File: src/rtl/m_frontend_pkg.sv
// Shared types and decode helpers for the PCPI RV32M front end.
// Tag layout, FSM states and the RV32M match rule live here so every file agrees on them.
package m_frontend_pkg;

  localparam logic [6:0] OPCODE_OP     = 7'b0110011;
  localparam logic [6:0] FUNCT7_MULDIV = 7'b0000001;

  typedef enum logic [2:0] {
    ST_IDLE,
    ST_ISSUE,
    ST_WAIT,
    ST_RESP,
    ST_DRAIN
  } state_e;

  typedef enum logic [2:0] {
    F3_MUL,
    F3_MULH,
    F3_MULHSU,
    F3_MULHU,
    F3_DIV,
    F3_DIVU,
    F3_REM,
    F3_REMU
  } funct3_e;

  // Result-cache tag: the operation and both operand values (67 bits).
  typedef struct packed {
    funct3_e     funct3;
    logic [31:0] rs1;
    logic [31:0] rs2;
  } tag_t;

  function automatic logic is_muldiv(input logic [31:0] insn);
    return (insn[6:0] == OPCODE_OP) && (insn[31:25] == FUNCT7_MULDIV);
  endfunction

endpackage

File: src/rtl/m_result_cache.sv
// One-entry result cache for the M-unit front end.
// Lookup is combinational; write and invalidate take effect on the next rising edge.
module m_result_cache
  import m_frontend_pkg::*;
#(
  parameter bit EN = 1'b1
) (
  input  logic        clk,
  input  logic        reset,
  input  tag_t        lookup_tag_i,
  output logic        hit_o,
  output logic        hit_wr_o,
  output logic [31:0] hit_rd_o,
  input  logic        wr_en_i,
  input  tag_t        wr_tag_i,
  input  logic        wr_wr_i,
  input  logic [31:0] wr_rd_i,
  input  logic        inval_i
);

  logic        valid_q;
  tag_t        tag_q;
  logic        wr_q;
  logic [31:0] rd_q;

  always_ff @(posedge clk) begin
    if (reset) begin
      valid_q <= 1'b0;
    end else if (inval_i) begin
      valid_q <= 1'b0;
    end else if (wr_en_i) begin
      valid_q <= 1'b1;
    end
  end

  // NOTE: tag and payload are deliberately left out of reset; valid_q alone gates
  // every use of them, so resetting the 100-odd payload flops would buy nothing.
  always_ff @(posedge clk) begin
    if (wr_en_i) begin
      tag_q <= wr_tag_i;
      wr_q  <= wr_wr_i;
      rd_q  <= wr_rd_i;
    end
  end

  assign hit_o    = EN && valid_q && (tag_q == lookup_tag_i);
  assign hit_wr_o = wr_q;
  assign hit_rd_o = rd_q;

endmodule

File: src/rtl/m_pcpi_frontend.sv
// PicoRV32 PCPI front end for an RV32M unit: decode, one request in flight,
// bounded wait for completion, one-cycle response strobe and a one-entry result cache.
module m_pcpi_frontend
  import m_frontend_pkg::*;
#(
  parameter int unsigned TIMEOUT_CYCLES = 64,
  parameter bit          CACHE_EN       = 1'b1
) (
  input  logic        clk,
  input  logic        reset,
  input  logic        pcpi_valid,
  input  logic [31:0] pcpi_insn,
  input  logic [31:0] pcpi_rs1,
  input  logic [31:0] pcpi_rs2,
  output logic        pcpi_wr,
  output logic [31:0] pcpi_rd,
  output logic        pcpi_wait,
  output logic        pcpi_ready,
  output logic        mu_valid,
  output logic [31:0] mu_insn,
  output logic [31:0] mu_rs1,
  output logic [31:0] mu_rs2,
  input  logic        mu_wr,
  input  logic [31:0] mu_rd,
  input  logic        mu_busy,
  input  logic        mu_ready,
  output logic        timeout_err,
  output logic        cache_hit
);

  localparam int unsigned      CNT_W    = $clog2(TIMEOUT_CYCLES);
  localparam logic [CNT_W-1:0] CNT_LAST = CNT_W'(TIMEOUT_CYCLES - 1);

  state_e           state_q, state_d;
  logic [31:0]      insn_q, insn_d;
  logic [31:0]      rs1_q, rs1_d;
  logic [31:0]      rs2_q, rs2_d;
  logic             wr_q, wr_d;
  logic [31:0]      rd_q, rd_d;
  logic [CNT_W-1:0] cnt_q, cnt_d;
  logic             hit_q, hit_d;
  logic             drop_q, drop_d;
  logic             wait_q, wait_d;
  logic             terr_q, terr_d;

  logic        lk_hit, lk_wr;
  logic [31:0] lk_rd;
  logic        cache_we, cache_inval, drop_now;
  tag_t        lk_tag, wr_tag;
  logic        unused_mu_busy;

  assign unused_mu_busy = mu_busy;

  assign lk_tag = '{funct3: funct3_e'(pcpi_insn[14:12]), rs1: pcpi_rs1, rs2: pcpi_rs2};
  assign wr_tag = '{funct3: funct3_e'(insn_q[14:12]), rs1: rs1_q, rs2: rs2_q};

  m_result_cache #(
    .EN (CACHE_EN)
  ) u_cache (
    .clk          (clk),
    .reset        (reset),
    .lookup_tag_i (lk_tag),
    .hit_o        (lk_hit),
    .hit_wr_o     (lk_wr),
    .hit_rd_o     (lk_rd),
    .wr_en_i      (cache_we),
    .wr_tag_i     (wr_tag),
    .wr_wr_i      (mu_wr),
    .wr_rd_i      (mu_rd),
    .inval_i      (cache_inval)
  );

  // NOTE: every variable gets its hold value before the case statement, so no
  // path through the decode can leave one unassigned and infer a latch.
  always_comb begin
    state_d     = state_q;
    insn_d      = insn_q;
    rs1_d       = rs1_q;
    rs2_d       = rs2_q;
    wr_d        = wr_q;
    rd_d        = rd_q;
    cnt_d       = cnt_q;
    hit_d       = hit_q;
    drop_d      = drop_q;
    terr_d      = terr_q;
    cache_we    = 1'b0;
    cache_inval = 1'b0;
    drop_now    = drop_q | ~pcpi_valid;

    unique case (state_q)
      ST_IDLE: begin
        if (pcpi_valid && is_muldiv(pcpi_insn)) begin
          insn_d = pcpi_insn;
          rs1_d  = pcpi_rs1;
          rs2_d  = pcpi_rs2;
          drop_d = 1'b0;
          hit_d  = lk_hit;
          if (lk_hit) begin
            wr_d    = lk_wr;
            rd_d    = lk_rd;
            state_d = ST_RESP;
          end else begin
            state_d = ST_ISSUE;
          end
        end
      end
      ST_ISSUE: begin
        // The issue cycle is count 0, so the first WAIT cycle already reads 1.
        cnt_d   = CNT_W'(1);
        drop_d  = drop_now;
        state_d = ST_WAIT;
      end
      ST_WAIT: begin
        drop_d = drop_now;
        if (mu_ready) begin
          wr_d     = mu_wr;
          rd_d     = mu_rd;
          cache_we = 1'b1;
          state_d  = drop_now ? ST_IDLE : ST_RESP;
        end else if (cnt_q == CNT_LAST) begin
          wr_d        = 1'b0;
          rd_d        = '0;
          terr_d      = 1'b1;
          cache_inval = 1'b1;
          state_d     = drop_now ? ST_IDLE : ST_RESP;
        end else begin
          cnt_d = cnt_q + CNT_W'(1);
        end
      end
      ST_RESP: begin
        state_d = ST_DRAIN;
      end
      ST_DRAIN: begin
        if (!pcpi_valid) state_d = ST_IDLE;
      end
      default: begin
        state_d = ST_IDLE;
      end
    endcase

    wait_d = (state_d == ST_ISSUE) || (state_d == ST_WAIT) || (state_d == ST_RESP);
  end

  // NOTE: non-blocking assignments here so every register samples the
  // pre-edge value of the others, independent of statement order.
  always_ff @(posedge clk) begin
    if (reset) begin
      state_q <= ST_IDLE;
      insn_q  <= '0;
      rs1_q   <= '0;
      rs2_q   <= '0;
      wr_q    <= 1'b0;
      rd_q    <= '0;
      cnt_q   <= '0;
      hit_q   <= 1'b0;
      drop_q  <= 1'b0;
      wait_q  <= 1'b0;
      terr_q  <= 1'b0;
    end else begin
      state_q <= state_d;
      insn_q  <= insn_d;
      rs1_q   <= rs1_d;
      rs2_q   <= rs2_d;
      wr_q    <= wr_d;
      rd_q    <= rd_d;
      cnt_q   <= cnt_d;
      hit_q   <= hit_d;
      drop_q  <= drop_d;
      wait_q  <= wait_d;
      terr_q  <= terr_d;
    end
  end

  assign pcpi_ready  = (state_q == ST_RESP);
  assign pcpi_wr     = pcpi_ready & wr_q;
  assign pcpi_rd     = pcpi_ready ? rd_q : '0;
  assign pcpi_wait   = wait_q;
  assign cache_hit   = pcpi_ready & hit_q;
  assign mu_valid    = (state_q == ST_ISSUE);
  assign mu_insn     = insn_q;
  assign mu_rs1      = rs1_q;
  assign mu_rs2      = rs2_q;
  assign timeout_err = terr_q;

endmodule
File: config.mk
export PLATFORM = ihp-sg13g2
export DESIGN_NAME = m_pcpi_frontend
export DESIGN_NICKNAME = d
export VERILOG_FILES = /design/src/rtl/m_frontend_pkg.sv /design/src/rtl/m_result_cache.sv /design/src/rtl/m_pcpi_frontend.sv
export SDC_FILE = /design/constraint.sdc
export NUM_CORES = 1
export LEC_CHECK = 0
export ABC_AREA = 1
export BUFFER_PORTS_ARGS = -buffer_cell sg13g2_buf_2
export CAP_MARGIN = 10
export CORE_UTILIZATION = 30
export CTS_CLUSTER_DIAMETER = 100
export DETAILED_ROUTE_END_ITERATION = 8
export GPL_ROUTABILITY_DRIVEN = 0
export PLACE_DENSITY = 0.6
export SYNTH_ARGS = -nofsm -noshare
export SYNTH_HDL_FRONTEND = slang
export SYNTH_SLANG_ARGS = --single-unit
File: constraint.sdc
create_clock -name clk -period 3.2 [get_ports clk]
set_input_delay 0.48 -clock clk [delete_from_list [all_inputs] [get_ports clk]]
set_output_delay 0.48 -clock clk [all_outputs]
set_load 0.005 [all_outputs]
==> metrics.md, run 1 <==
| Metric | Value |
|---|---|
| Status | `finished clean` |
| Hold WC Path Type | `reg2reg` |
| Final setup viols | `0` |
| Placement Cell Area | `25300 sq um` |
| CTS Root Cell | `buf_8` |
| Register share of total power | `55.3%` |
| Synthesized flop and latch total | `243` |
| Top Metal Used | `Metal4` |
| Final total power | `7650 uW` |
| Crit start category | `flip-flop` |
| Maximum vdd drop | `3.50 mV` |
| Maximum clock frequency | `0.488 GHz` |
| GR Overflow Total | `0` |
| Power per cell area | `279 nW/um^2` |
| Skew final | `0.0102 ns` |
| Largest net degree at the start of global routing | `9` |
| Yosys warns | `1` |
| Post-synthesis area per instance | `17.1 sq um` |
| LEAKAGE | `2.74 uW` |
| Final Cell Area | `27400 sq um` |
| Vias per cell | `5.08` |
| CP endpoint kind | `flip-flop` |
| P_int | `6440 uW` |
| Fillers | `4318` |
| Drt pass-1 iters | `4` |
| Post-CTS resize count | `0` |
| Utilization after layout | `39.8%` |
| Crit path time final | `2.05 ns` |
| Initial antenna violation count | `0` |
| Ratio of cells with drive above 1 in the final layout | `23.1%` |
| Sequential fraction of the synthesis area | `56.6%` |
| Synth top area cells | `dfrbpq_1 57%, mux2_1 6.1%, o21ai_1 5.2%` |
| Clock latency on the worst-skew pair | `0.32 ns` |
| TAP cells | `0` |
| Final #Nets | `1945` |
| Height of the die | `300 microns` |
| H-Tree Depth | `3` |
| Final wirelength | `48700 microns` |
| Antenna Cells | `0` |
| Crit Path Class | `reg2reg` |
| Final Hold Fails | `0` |
| Clock Power Share | `40.9%` |
| IO Count | `268` |
| Detailed-route via count | `9252` |
| I/O Buffers | `266` |
| Clock Pin Slew Worst Setup and Hold Paths | `0.03 ns` |
| Clock Path Buffers | `3` |
| Routed wl Metal4 | `879 microns` |
| Maxcap violations | `0` |
| First-pass GRT wire length | `71400 microns` |
| DRT iter0 DRCs | `383` |
| CTS sink cnt | `243` |
| Gr usage total | `7.04%` |
| CTS Hold Bufs | `0` |
| Vias in the first global route | `9923` |
| Reg2Reg Setup Slack | `1.15 ns` |
| Critical Path AT | `2.25 ns` |
| Hpwl dp | `39600 microns` |
| Fin Setup TNS | `0 ns` |
| Post-route ant nets | `0` |
| CTS tree | `done` |
| P_sw | `1210 uW` |
| WL Metal3 | `23200 microns` |
| Fin. max-slew vios | `0` |
| Comb power frac | `3.8%` |
| Post-CTS Setup Bufs | `0` |
| CP max FO | `8` |
| Max-fanout violation count | `0` |
| Dominant synthesized flop cell | `dfrbpq_1` |
| Mapped cell area | `21000 sq um` |
| Metal2 wire length | `24600 microns` |
| Floorplan core area | `68900 sq um` |
| Yosys cell types | `30` |
| Critical Path RT | `3.40 ns` |
| Area Overhead vs Synth | `30.4%` |
| Die X | `300 microns` |
| CTS Buf Count | `42` |
| # DRC | `0` |
| Final Cycle Share | `64.0%` |
| Avg WL per Cell | `26.7 microns` |
| Normalized max-slew margin | `81.0%` |
| Yosys top cell by area | `dfrbpq_1` |
| RSZ-0062 raised after global routing | `no` |
| Gate Count Post-Synth | `1230` |
| Starting density of the core | `30.5%` |
| Worst Tran Pin Value | `0.477 ns` |
| Sw Ratio | `15.8%` |
| Yosys top cell area share | `56.6%` |
| # rows | `69` |
| Die footprint | `89800 sq um` |
## worst max-delay path, cell delays in order (launching register included)
cell and delay, ns:
dfrbpq_1 0.21, nor2_2 0.04, inv_1 0.07, nor2_2 0.08, nor2b_2 0.16, inv_4 0.08
nand3b_1 0.41, nand2_2 0.19, buf_1 0.23, buf_1 0.28, nand2_2 0.08, nor2b_2 0.09
## cell families after synthesis
kind of cell | synth area share [%]
and+or+nand+nor | 16.6
AOI/OAI and AO/OA | 11.6
DFF | 56.6
buffers and inverters | 7.48
muxes | 6.13
xor gates and xnor gates | 1.52
other | 0.0345
## path summary, 6_finish.rpt
path	start	end	cells past startpoint
worst max-delay path	state_q[2]	rd_q[8]	11
worst min-delay path	mu_insn[31]	mu_insn[31]	1
worst max register to register	state_q[2]	rd_q[8]	11
worst min register to register	mu_insn[31]	mu_insn[31]	1
## registers in the layout, summed over array words and instances, names as in the netlist
| signal | cells |
|---|---|
| u_cache.tag_q | 67 |
| mu_insn | 32 |
| mu_rs1 | 32 |
| mu_rs2 | 32 |
| rd_q | 32 |
| u_cache.hit_rd_o | 32 |
| cnt_q | 6 |
| state_q | 3 |
| drop_q | 1 |
| hit_q | 1 |
| pcpi_wait | 1 |
| timeout_err | 1 |
| u_cache.hit_wr_o | 1 |
| u_cache.valid_q | 1 |
| wr_q | 1 |
## cell usage after synthesis, types with 11 or more instances
master	count
a21oi_1	106
a22oi_1	35
and3_1	11
buf_1	38
buf_2	25
dfrbpq_1	243
inv_1	134
inv_2	20
mux2_1	71
nand2_1	140
nand2_2	34
nand3_1	46
nor2_1	102
nor2b_2	31
o21ai_1	120
xor2_1	12
## per-stage QoR
stage | hold WS, ns | setup slack (ns) | std cells
finish | 0.278 | 1.15 | 1822
global route | 0.279 | 0.906 | 1822
CTS | 0.283 | 1.09 | 1822
detailed placement | 0.274 | 0.761 | 1767
global placement | 0.273 | 0.770 | 1767
floorplan | 0.268 | 1.63 | 1472
## placed cells by master, fill, tap and decap left out, types with 2 or more instances in the layout
cell / netlist / final
buf_2: 25 / 267
dfrbpq_1: 243 / 243
tiehi: 1 / 243
nand2_1: 140 / 140
inv_1: 134 / 134
o21ai_1: 120 / 120
a21oi_1: 106 / 106
nor2_1: 102 / 102
buf_1: 38 / 99
mux2_1: 71 / 71
nand3_1: 46 / 46
buf_16: 0 / 41
a22oi_1: 35 / 35
nand2_2: 34 / 34
nor2b_2: 31 / 31
inv_2: 20 / 21
xor2_1: 12 / 12
and3_1: 11 / 11
buf_8: 5 / 11
nor2b_1: 10 / 10
xnor2_1: 10 / 10
nor3_1: 9 / 9
nor2_2: 7 / 7
nand2b_1: 6 / 6
inv_4: 3 / 5
nand3b_1: 2 / 2
nor4_2: 2 / 2
nor4_1: 2 / 2
## power groups by stage
stage | clock, uW | sequential, uW | combinational, uW
detailed placement | 0 | 4270 | 289
global placement | 0 | 4260 | 287
floorplan | 0 | 4260 | 167
CTS | 3180 | 4230 | 292
global route | 3310 | 4240 | 331
finish | 3130 | 4230 | 292
## metal layers
metal | GRT usage, % | vias up
Metal4 | 0.109 | 0
Metal3 | 12.2 | 110
Metal2 | 16.2 | 4019
Metal5 | 0 | -
Metal1 | - | 5123
## layout make-up
class | instances | area, sq um | share of cell area (%)
Sequential cell | 243 | 11900 | 43.4
Timing Repair Buffer | 366 | 3140 | 11.5
Tie cell | 243 | 1760 | 6.44
Inverter | 157 | 907 | 3.31
Clock buffer | 52 | 2120 | 7.73
Clock inverter | 3 | 29.0 | 0.106
Multi-Input combinational cell | 758 | 7540 | 27.5
No activity file was read; power rests on OpenSTA's default activity.
==> run 2, diff against run 1 <==
clock period = 2 ns   (was 3.2 ns; I/O delays follow)
==> metrics.md, run 2 (same netlist as run 1, synthesis figures left out) <==
| Metric | Value |
|---|---|
| CTS tree | `done` |
| Most frequent cells in the layout | `280 x buf_2, 243 x dfrbpq_1, 243 x tiehi, 140 x nand2_1, 134 x inv_1` |
| Maxcap violations | `0 (unchanged)` |
| Fin Setup TNS | `0 ns (unchanged)` |
| Biggest register | `u_cache.tag_q` |
| Storage element area | `11900 sq um (unchanged)` |
| Area Overhead vs Synth | `29.7%` |
| Critical path, cell by cell | `nor2_2, inv_1, nor2_2, inv_4, nor2_2, buf_8, buf_1, buf_2, buf_1, mux2_1` |
| Register share of total power | `59.0% (+3.7 points)` |
| First-pass GRT wire length | `72300 microns (+1.2%)` |
| Height of the die | `300 microns (unchanged)` |
| Hpwl dp | `40600 microns (+2.4%)` |
| DRT iter0 DRCs | `333 (-13%)` |
| Critical Path AT | `1.98 ns (-0.27 ns)` |
| Gr usage total | `7.10% (+0.059 points)` |
| Sw Ratio | `15.8% (about the same)` |
| CTS Hold Bufs | `0 (unchanged)` |
| WP buf/inv | `6 (+2)` |
| RSZ-0062 raised after global routing | `no` |
| Vias in the first global route | `10000 (+1.1%)` |
| CTS Buf Count | `41 (-2.4%)` |
| Clock Pin Slew Worst Setup and Hold Paths | `0.03 ns (about the same)` |
| Crit path max-delay cell type | `nor2_2` |
| Largest net degree at the start of global routing | `9 (unchanged)` |
| # DRC | `0 (unchanged)` |
| I/O Buffers | `266 (unchanged)` |
| Fillers | `4344 (+0.60%)` |
| Post-CTS resize count | `0 (unchanged)` |
| Fin. max-slew vios | `0 (unchanged)` |
| Skew final | `0.00964 ns (-0.000566 ns)` |
| WHS Path Cells | `3 (+2)` |
| Starting density of the core | `30.5% (unchanged)` |
| Clock Power Share | `36.8% (-4.1 points)` |
| Floorplan core area | `68900 sq um (unchanged)` |
| Metal2 wire length | `25100 microns (+2.1%)` |
| Critical Path Stages | `10 (-1)` |
| P_sw | `1810 uW (+50%)` |
| Final Hold Fails | `0 (unchanged)` |
| WL Metal3 | `23600 microns (+1.6%)` |
| H-Tree Depth | `3 (unchanged)` |
| Reg2Reg Setup Slack | `0.21 ns (-0.94 ns)` |
| Crit start category | `flip-flop` |
| Final wirelength | `49200 microns (+1.1%)` |
| Critical Path Most Common Cell | `nor2_2` |
| Avg WL per Cell | `26.8 microns (+0.48%)` |
| Comb power frac | `4.1% (+0.3 points)` |
| Commonest non-fill, non-tap cell in the layout | `buf_2` |
| CTS Root Cell | `buf_8` |
| GR Overflow Total | `0 (unchanged)` |
| Clock Path Buffers | `3 (unchanged)` |
| Worst Tran Pin Value | `0.450 ns (-0.0271 ns)` |
| Maximum clock frequency | `0.558 GHz (+14%)` |
| LEAKAGE | `2.74 uW (+0.15%)` |
| Reg2Reg Depth | `10 (-1)` |
| P_int | `9660 uW (+50%)` |
| Final total power | `11500 uW (+50%)` |
| Detailed-route via count | `9344 (+0.99%)` |
| Final Cycle Share | `89.6% (+26 points)` |
| CP top delay family | `buffers and inverters` |
| Post-route ant nets | `0 (unchanged)` |
| CP peak stage delay | `0.25 ns (-0.16 ns)` |
| TAP cells | `0 (unchanged)` |
| Routed wl Metal4 | `528 microns (-40%)` |
| Max-fanout violation count | `0 (unchanged)` |
| Hold slack | `0.161 ns (-0.117 ns)` |
| Ratio of cells with drive above 1 in the final layout | `23.4% (+0.39 points)` |
| Power per cell area | `421 nW/um^2 (+51%)` |
| # rows | `69 (unchanged)` |
| Drt pass-1 iters | `5 (+1)` |
| Die footprint | `89800 sq um (unchanged)` |
| CP endpoint kind | `flip-flop` |
| Maximum vdd drop | `4.99 mV (+43%)` |
| Crit path time final | `1.79 ns (-0.256 ns)` |
| Final #Nets | `1966 (+1.1%)` |
| CTS sink cnt | `243 (unchanged)` |
| Die X | `300 microns (unchanged)` |
| Vias per cell | `5.09 (+0.33%)` |
| Multi-input logic area | `7540 sq um (unchanged)` |
| Post-CTS Setup Bufs | `0 (unchanged)` |
| Top Metal Used | `Metal5` |
| Flip-flop count of the largest register after layout | `67 (unchanged)` |
| Status | `finished clean` |
| Crit Path Class | `reg2reg` |
| Hold WC Path Type | `in2reg` |
| Critical Path RT | `2.19 ns (-1.21 ns)` |
| Final setup viols | `0 (unchanged)` |
| Normalized max-slew margin | `82.0% (+1.1 points)` |
| Initial antenna violation count | `0 (unchanged)` |
| Antenna Cells | `0 (unchanged)` |
| IO Count | `268 (unchanged)` |
| Clock latency on the worst-skew pair | `0.31 ns (about the same)` |
| CP max FO | `8 (unchanged)` |
==> run 2: cell types whose count changed in the layout (fill, tap and decap cells not counted), sizes merged <==
cell	before	now
buf	418	430
==> run 2: power by group through the flow <==
stage | clock network (uW) | registers [uW] | logic (uW)
after floorplan | 0 | 6820 | 268
final | 4230 | 6780 | 472
after global placement | 0 | 6820 | 461
after global routing | 4490 | 6780 | 537
after detailed placement | 0 | 6830 | 467
after CTS | 4310 | 6780 | 471
==> run 2: final cells by class <==
| type | count | area share (%) |
|---|---|---|
| flip-flops and latches | 243 | 43.7 |
| multi-input cells | 758 | 27.6 |
| repair buffers | 388 | 12.5 |
| tie cells | 243 | 6.47 |
| clock buffers | 42 | 6.27 |
| inverters | 157 | 3.33 |
| clock inverters | 3 | 0.0932 |
==> run 2: final timing paths <==
check | startpoint | end
setup reg to reg | state_q[2] | u_cache.tag_q[36]
setup / recovery | state_q[2] | u_cache.tag_q[36]
hold reg to reg | mu_insn[27] | mu_insn[27]
hold / removal | pcpi_insn[16] | mu_insn[16]
==> run 2: per-layer routing <==
| layer | vias to the layer above | GRT usage (%) |
|---|---|---|
| Metal5 | - | 0 |
| Metal4 | 3 | 0 |
| Metal3 | 92 | 12.3 |
| Metal2 | 4084 | 16.4 |
| Metal1 | 5165 | - |
==> run 2: per-stage QoR <==
stage | worst slack [ns] | cells | utilization (%) | area, sq um
final | 0.208 | 1834 | 39.6 | 27300
after CTS | 0.157 | 1834 | 39.6 | 27300
after floorplan | 0.614 | 1472 | - | 22800
after global routing | 0.0321 | 1834 | 39.6 | 27300
after global placement | 0.159 | 1788 | 37.1 | 25500
after detailed placement | 0.147 | 1789 | 37.1 | 25500
==> run 2: worst register-to-register path: stages, from the launching register on <==
cell      delay [ns]
dfrbpq_1        0.20
nor2_2          0.05
inv_1           0.07
nor2_2          0.13
inv_4           0.08
nor2_2          0.26
buf_8           0.17
buf_1           0.18
buf_2           0.18
buf_1           0.18
mux2_1          0.19
==> run 3, diff against run 2 <==
BUFFER_PORTS_ARGS = unset   (was -buffer_cell sg13g2_buf_2)
DONT_BUFFER_PORTS = 1   (was unset)
PLACE_DENSITY = 0.56   (was 0.6)
==> metrics.md, run 3 (same netlist as run 1, synthesis figures left out) <==
| Metric | Value |
|---|---|
| Status | `finished clean` |
| Vias in the first global route | `8857 (-12%)` |
| Crit Path Class | `reg2reg` |
| Power per cell area | `456 nW/um^2 (+8.2%)` |
| I/O Buffers | `0 (-100%)` |
| CTS Root Cell | `buf_8` |
| CTS Hold Bufs | `0 (unchanged)` |
| Worst setup margin | `0.242 ns (+0.0342 ns)` |
| Final Cell Area | `24700 sq um (-9.2%)` |
| Ratio of cells with drive above 1 in the final layout | `9.89% (-14 points)` |
| # rows | `69 (unchanged)` |
| Floorplan core area | `68900 sq um (unchanged)` |
| GR Overflow Total | `0 (unchanged)` |
| Pre-CTS setup slack | `0.135 ns (-0.0119 ns)` |
| Vias per cell | `5.47 (+7.4%)` |
| CTS tree | `done` |
| Placed Cells | `1523 (-15%)` |
| CP max FO | `8 (unchanged)` |
| Die footprint | `89800 sq um (unchanged)` |
| Critical Path RT | `2.19 ns (about the same)` |
| Maxcap violations | `0 (unchanged)` |
| R2R Path End | `rd_q[4]` |
| Maximum vdd drop | `12.6 mV (+150%)` |
| Final #Nets | `1699 (-14%)` |
| Post-route ant nets | `0 (unchanged)` |
| Most frequent cells in the layout | `243 x dfrbpq_1, 243 x tiehi, 140 x nand2_1, 135 x inv_1, 120 x o21ai_1` |
| DRT iter0 DRCs | `372 (+12%)` |
| Hpwl dp | `40000 microns (-1.5%)` |
| Clock Path Buffers | `3 (unchanged)` |
| CTS Buf Count | `40 (-2.4%)` |
| Final Hold Fails | `0 (unchanged)` |
| Maximum clock frequency | `0.569 GHz (+1.9%)` |
| Top Metal Used | `Metal5` |
| Metal2 wire length | `24100 microns (-4.0%)` |
| CP endpoint kind | `flip-flop` |
| RR Startpoint | `state_q[2]` |
| Crit start category | `flip-flop` |
| Routed wl Metal4 | `599 microns (+13%)` |
| Antenna Cells | `0 (unchanged)` |
| Final total power | `11300 uW (-1.8%)` |
| H-Tree Depth | `3 (unchanged)` |
| Placement Cell Area | `23100 sq um (-9.7%)` |
| Skew final | `0.00823 ns (-0.00141 ns)` |
| Fin. max-slew vios | `0 (unchanged)` |
| Clock latency on the worst-skew pair | `0.31 ns (about the same)` |
| Drt pass-1 iters | `4 (-1)` |
| IO Count | `268 (unchanged)` |
| Hold WC Path Type | `in2reg` |
| Starting density of the core | `30.5% (unchanged)` |
| Area Overhead vs Synth | `17.7%` |
| Post-CTS resize count | `0 (unchanged)` |
| Final Cycle Share | `87.9% (-1.7 points)` |
| Gr usage total | `6.99% (-0.11 points)` |
| WL Metal3 | `23500 microns (-0.15%)` |
| Final wirelength | `48200 microns (-2.0%)` |
| Fin Setup TNS | `0 ns (unchanged)` |
| Worst Tran Pin Value | `0.408 ns (-0.0427 ns)` |
| Initial antenna violation count | `0 (unchanged)` |
| Height of the die | `300 microns (unchanged)` |
| # DRC | `0 (unchanged)` |
| RSZ-0062 raised after global routing | `no` |
| CTS sink cnt | `243 (unchanged)` |
| Crit path to | `rd_q[4]` |
| Critical Path Start | `state_q[2]` |
| Crit path time final | `1.76 ns (-0.0342 ns)` |
| Fillers | `4356 (+0.28%)` |
| LEAKAGE | `2.87 uW (+4.8%)` |
| Critical Path AT | `1.95 ns (-0.03 ns)` |
| TAP cells | `0 (unchanged)` |
| Layout Cells excl Fill | `1567 (-15%)` |
| Largest net degree at the start of global routing | `15 (+6)` |
| Biggest register | `u_cache.tag_q` |
| Reg2Reg Setup Slack | `0.24 ns (+0.03 ns)` |
| First-pass GRT wire length | `69100 microns (-4.4%)` |
| Final setup viols | `0 (unchanged)` |
| Die X | `300 microns (unchanged)` |
| Flip-flop count of the largest register after layout | `67 (unchanged)` |
| Normalized max-slew margin | `83.7% (+1.7 points)` |
| Post-CTS Setup Bufs | `0 (unchanged)` |
| Avg WL per Cell | `30.8 microns (+15%)` |
| Max-fanout violation count | `0 (unchanged)` |
| Detailed-route via count | `8575 (-8.2%)` |
| Clock Pin Slew Worst Setup and Hold Paths | `0.03 ns (about the same)` |
| Reg2Reg Depth | `12 (+2)` |
==> run 3: cell count changes in the layout (fill, tap and decap cells not counted) <==
| cell | delta |
|---|---|
| inv_1 | +1 |
| buf_2 | -270 |
| inv_4 | -1 |
| buf_1 | +7 |
| buf_16 | -1 |
| buf_8 | -3 |
==> run 3: per-stage QoR <==
step / hold slack, ns / util (%)
CTS: 0.0164 / 35.9
floorplan: 0.268 / -
finish: 0.0493 / 35.9
global route: 0.00230 / 35.9
detailed placement: 0.294 / 33.5
global placement: 0.288 / 33.5
==> run 3: final cells by class <==
type                            instances  area, sq um  area share [%]
Sequential cell                       243        11900            48.1
Multi-Input combinational cell        758         7540            30.5
Tie cell                              243         1760            7.13
Clock inverter                          3         20.0          0.0807
Timing Repair Buffer                  122          951            3.84
Clock buffer                           41         1660            6.72
Inverter                              157          907            3.67
==> run 3: how the worst min path moves through the flow <==
stage               depth (start not counted)  slack (ns)                 to              start
finish                                      1        0.05         state_q[1]              reset
floorplan                                   2        0.27    u_cache.valid_q    u_cache.valid_q
detailed placement                          2        0.29  u_cache.tag_q[54]  u_cache.tag_q[54]
CTS                                         1        0.02        mu_insn[25]              reset
global placement                            2        0.29  u_cache.tag_q[54]  u_cache.tag_q[54]
global route                                1       0.002         state_q[1]              reset
==> run 3: critical path, stage by stage (launching register included) <==
cell      delay, ns
dfrbpq_1       0.21
nor2_2         0.06
inv_1          0.08
nor2_2         0.15
inv_4          0.05
nor2_2         0.17
buf_2          0.21
buf_1          0.19
buf_1          0.22
a22oi_1        0.12
nand3_1        0.07
nand2_1        0.06
nor2b_2        0.05
==> run 3: where the power goes <==
group,total (uW),internal (uW),switching (uW)
registers,6780,6730,44.2
logic,362,132,230
clock network,4130,2660,1470
==> run 3: metal layers <==
metal	global-route usage, %	up-vias
Metal2	15.8	3830
Metal5	0	-
Metal4	0.0474	2
Metal1	-	4629
Metal3	12.3	114
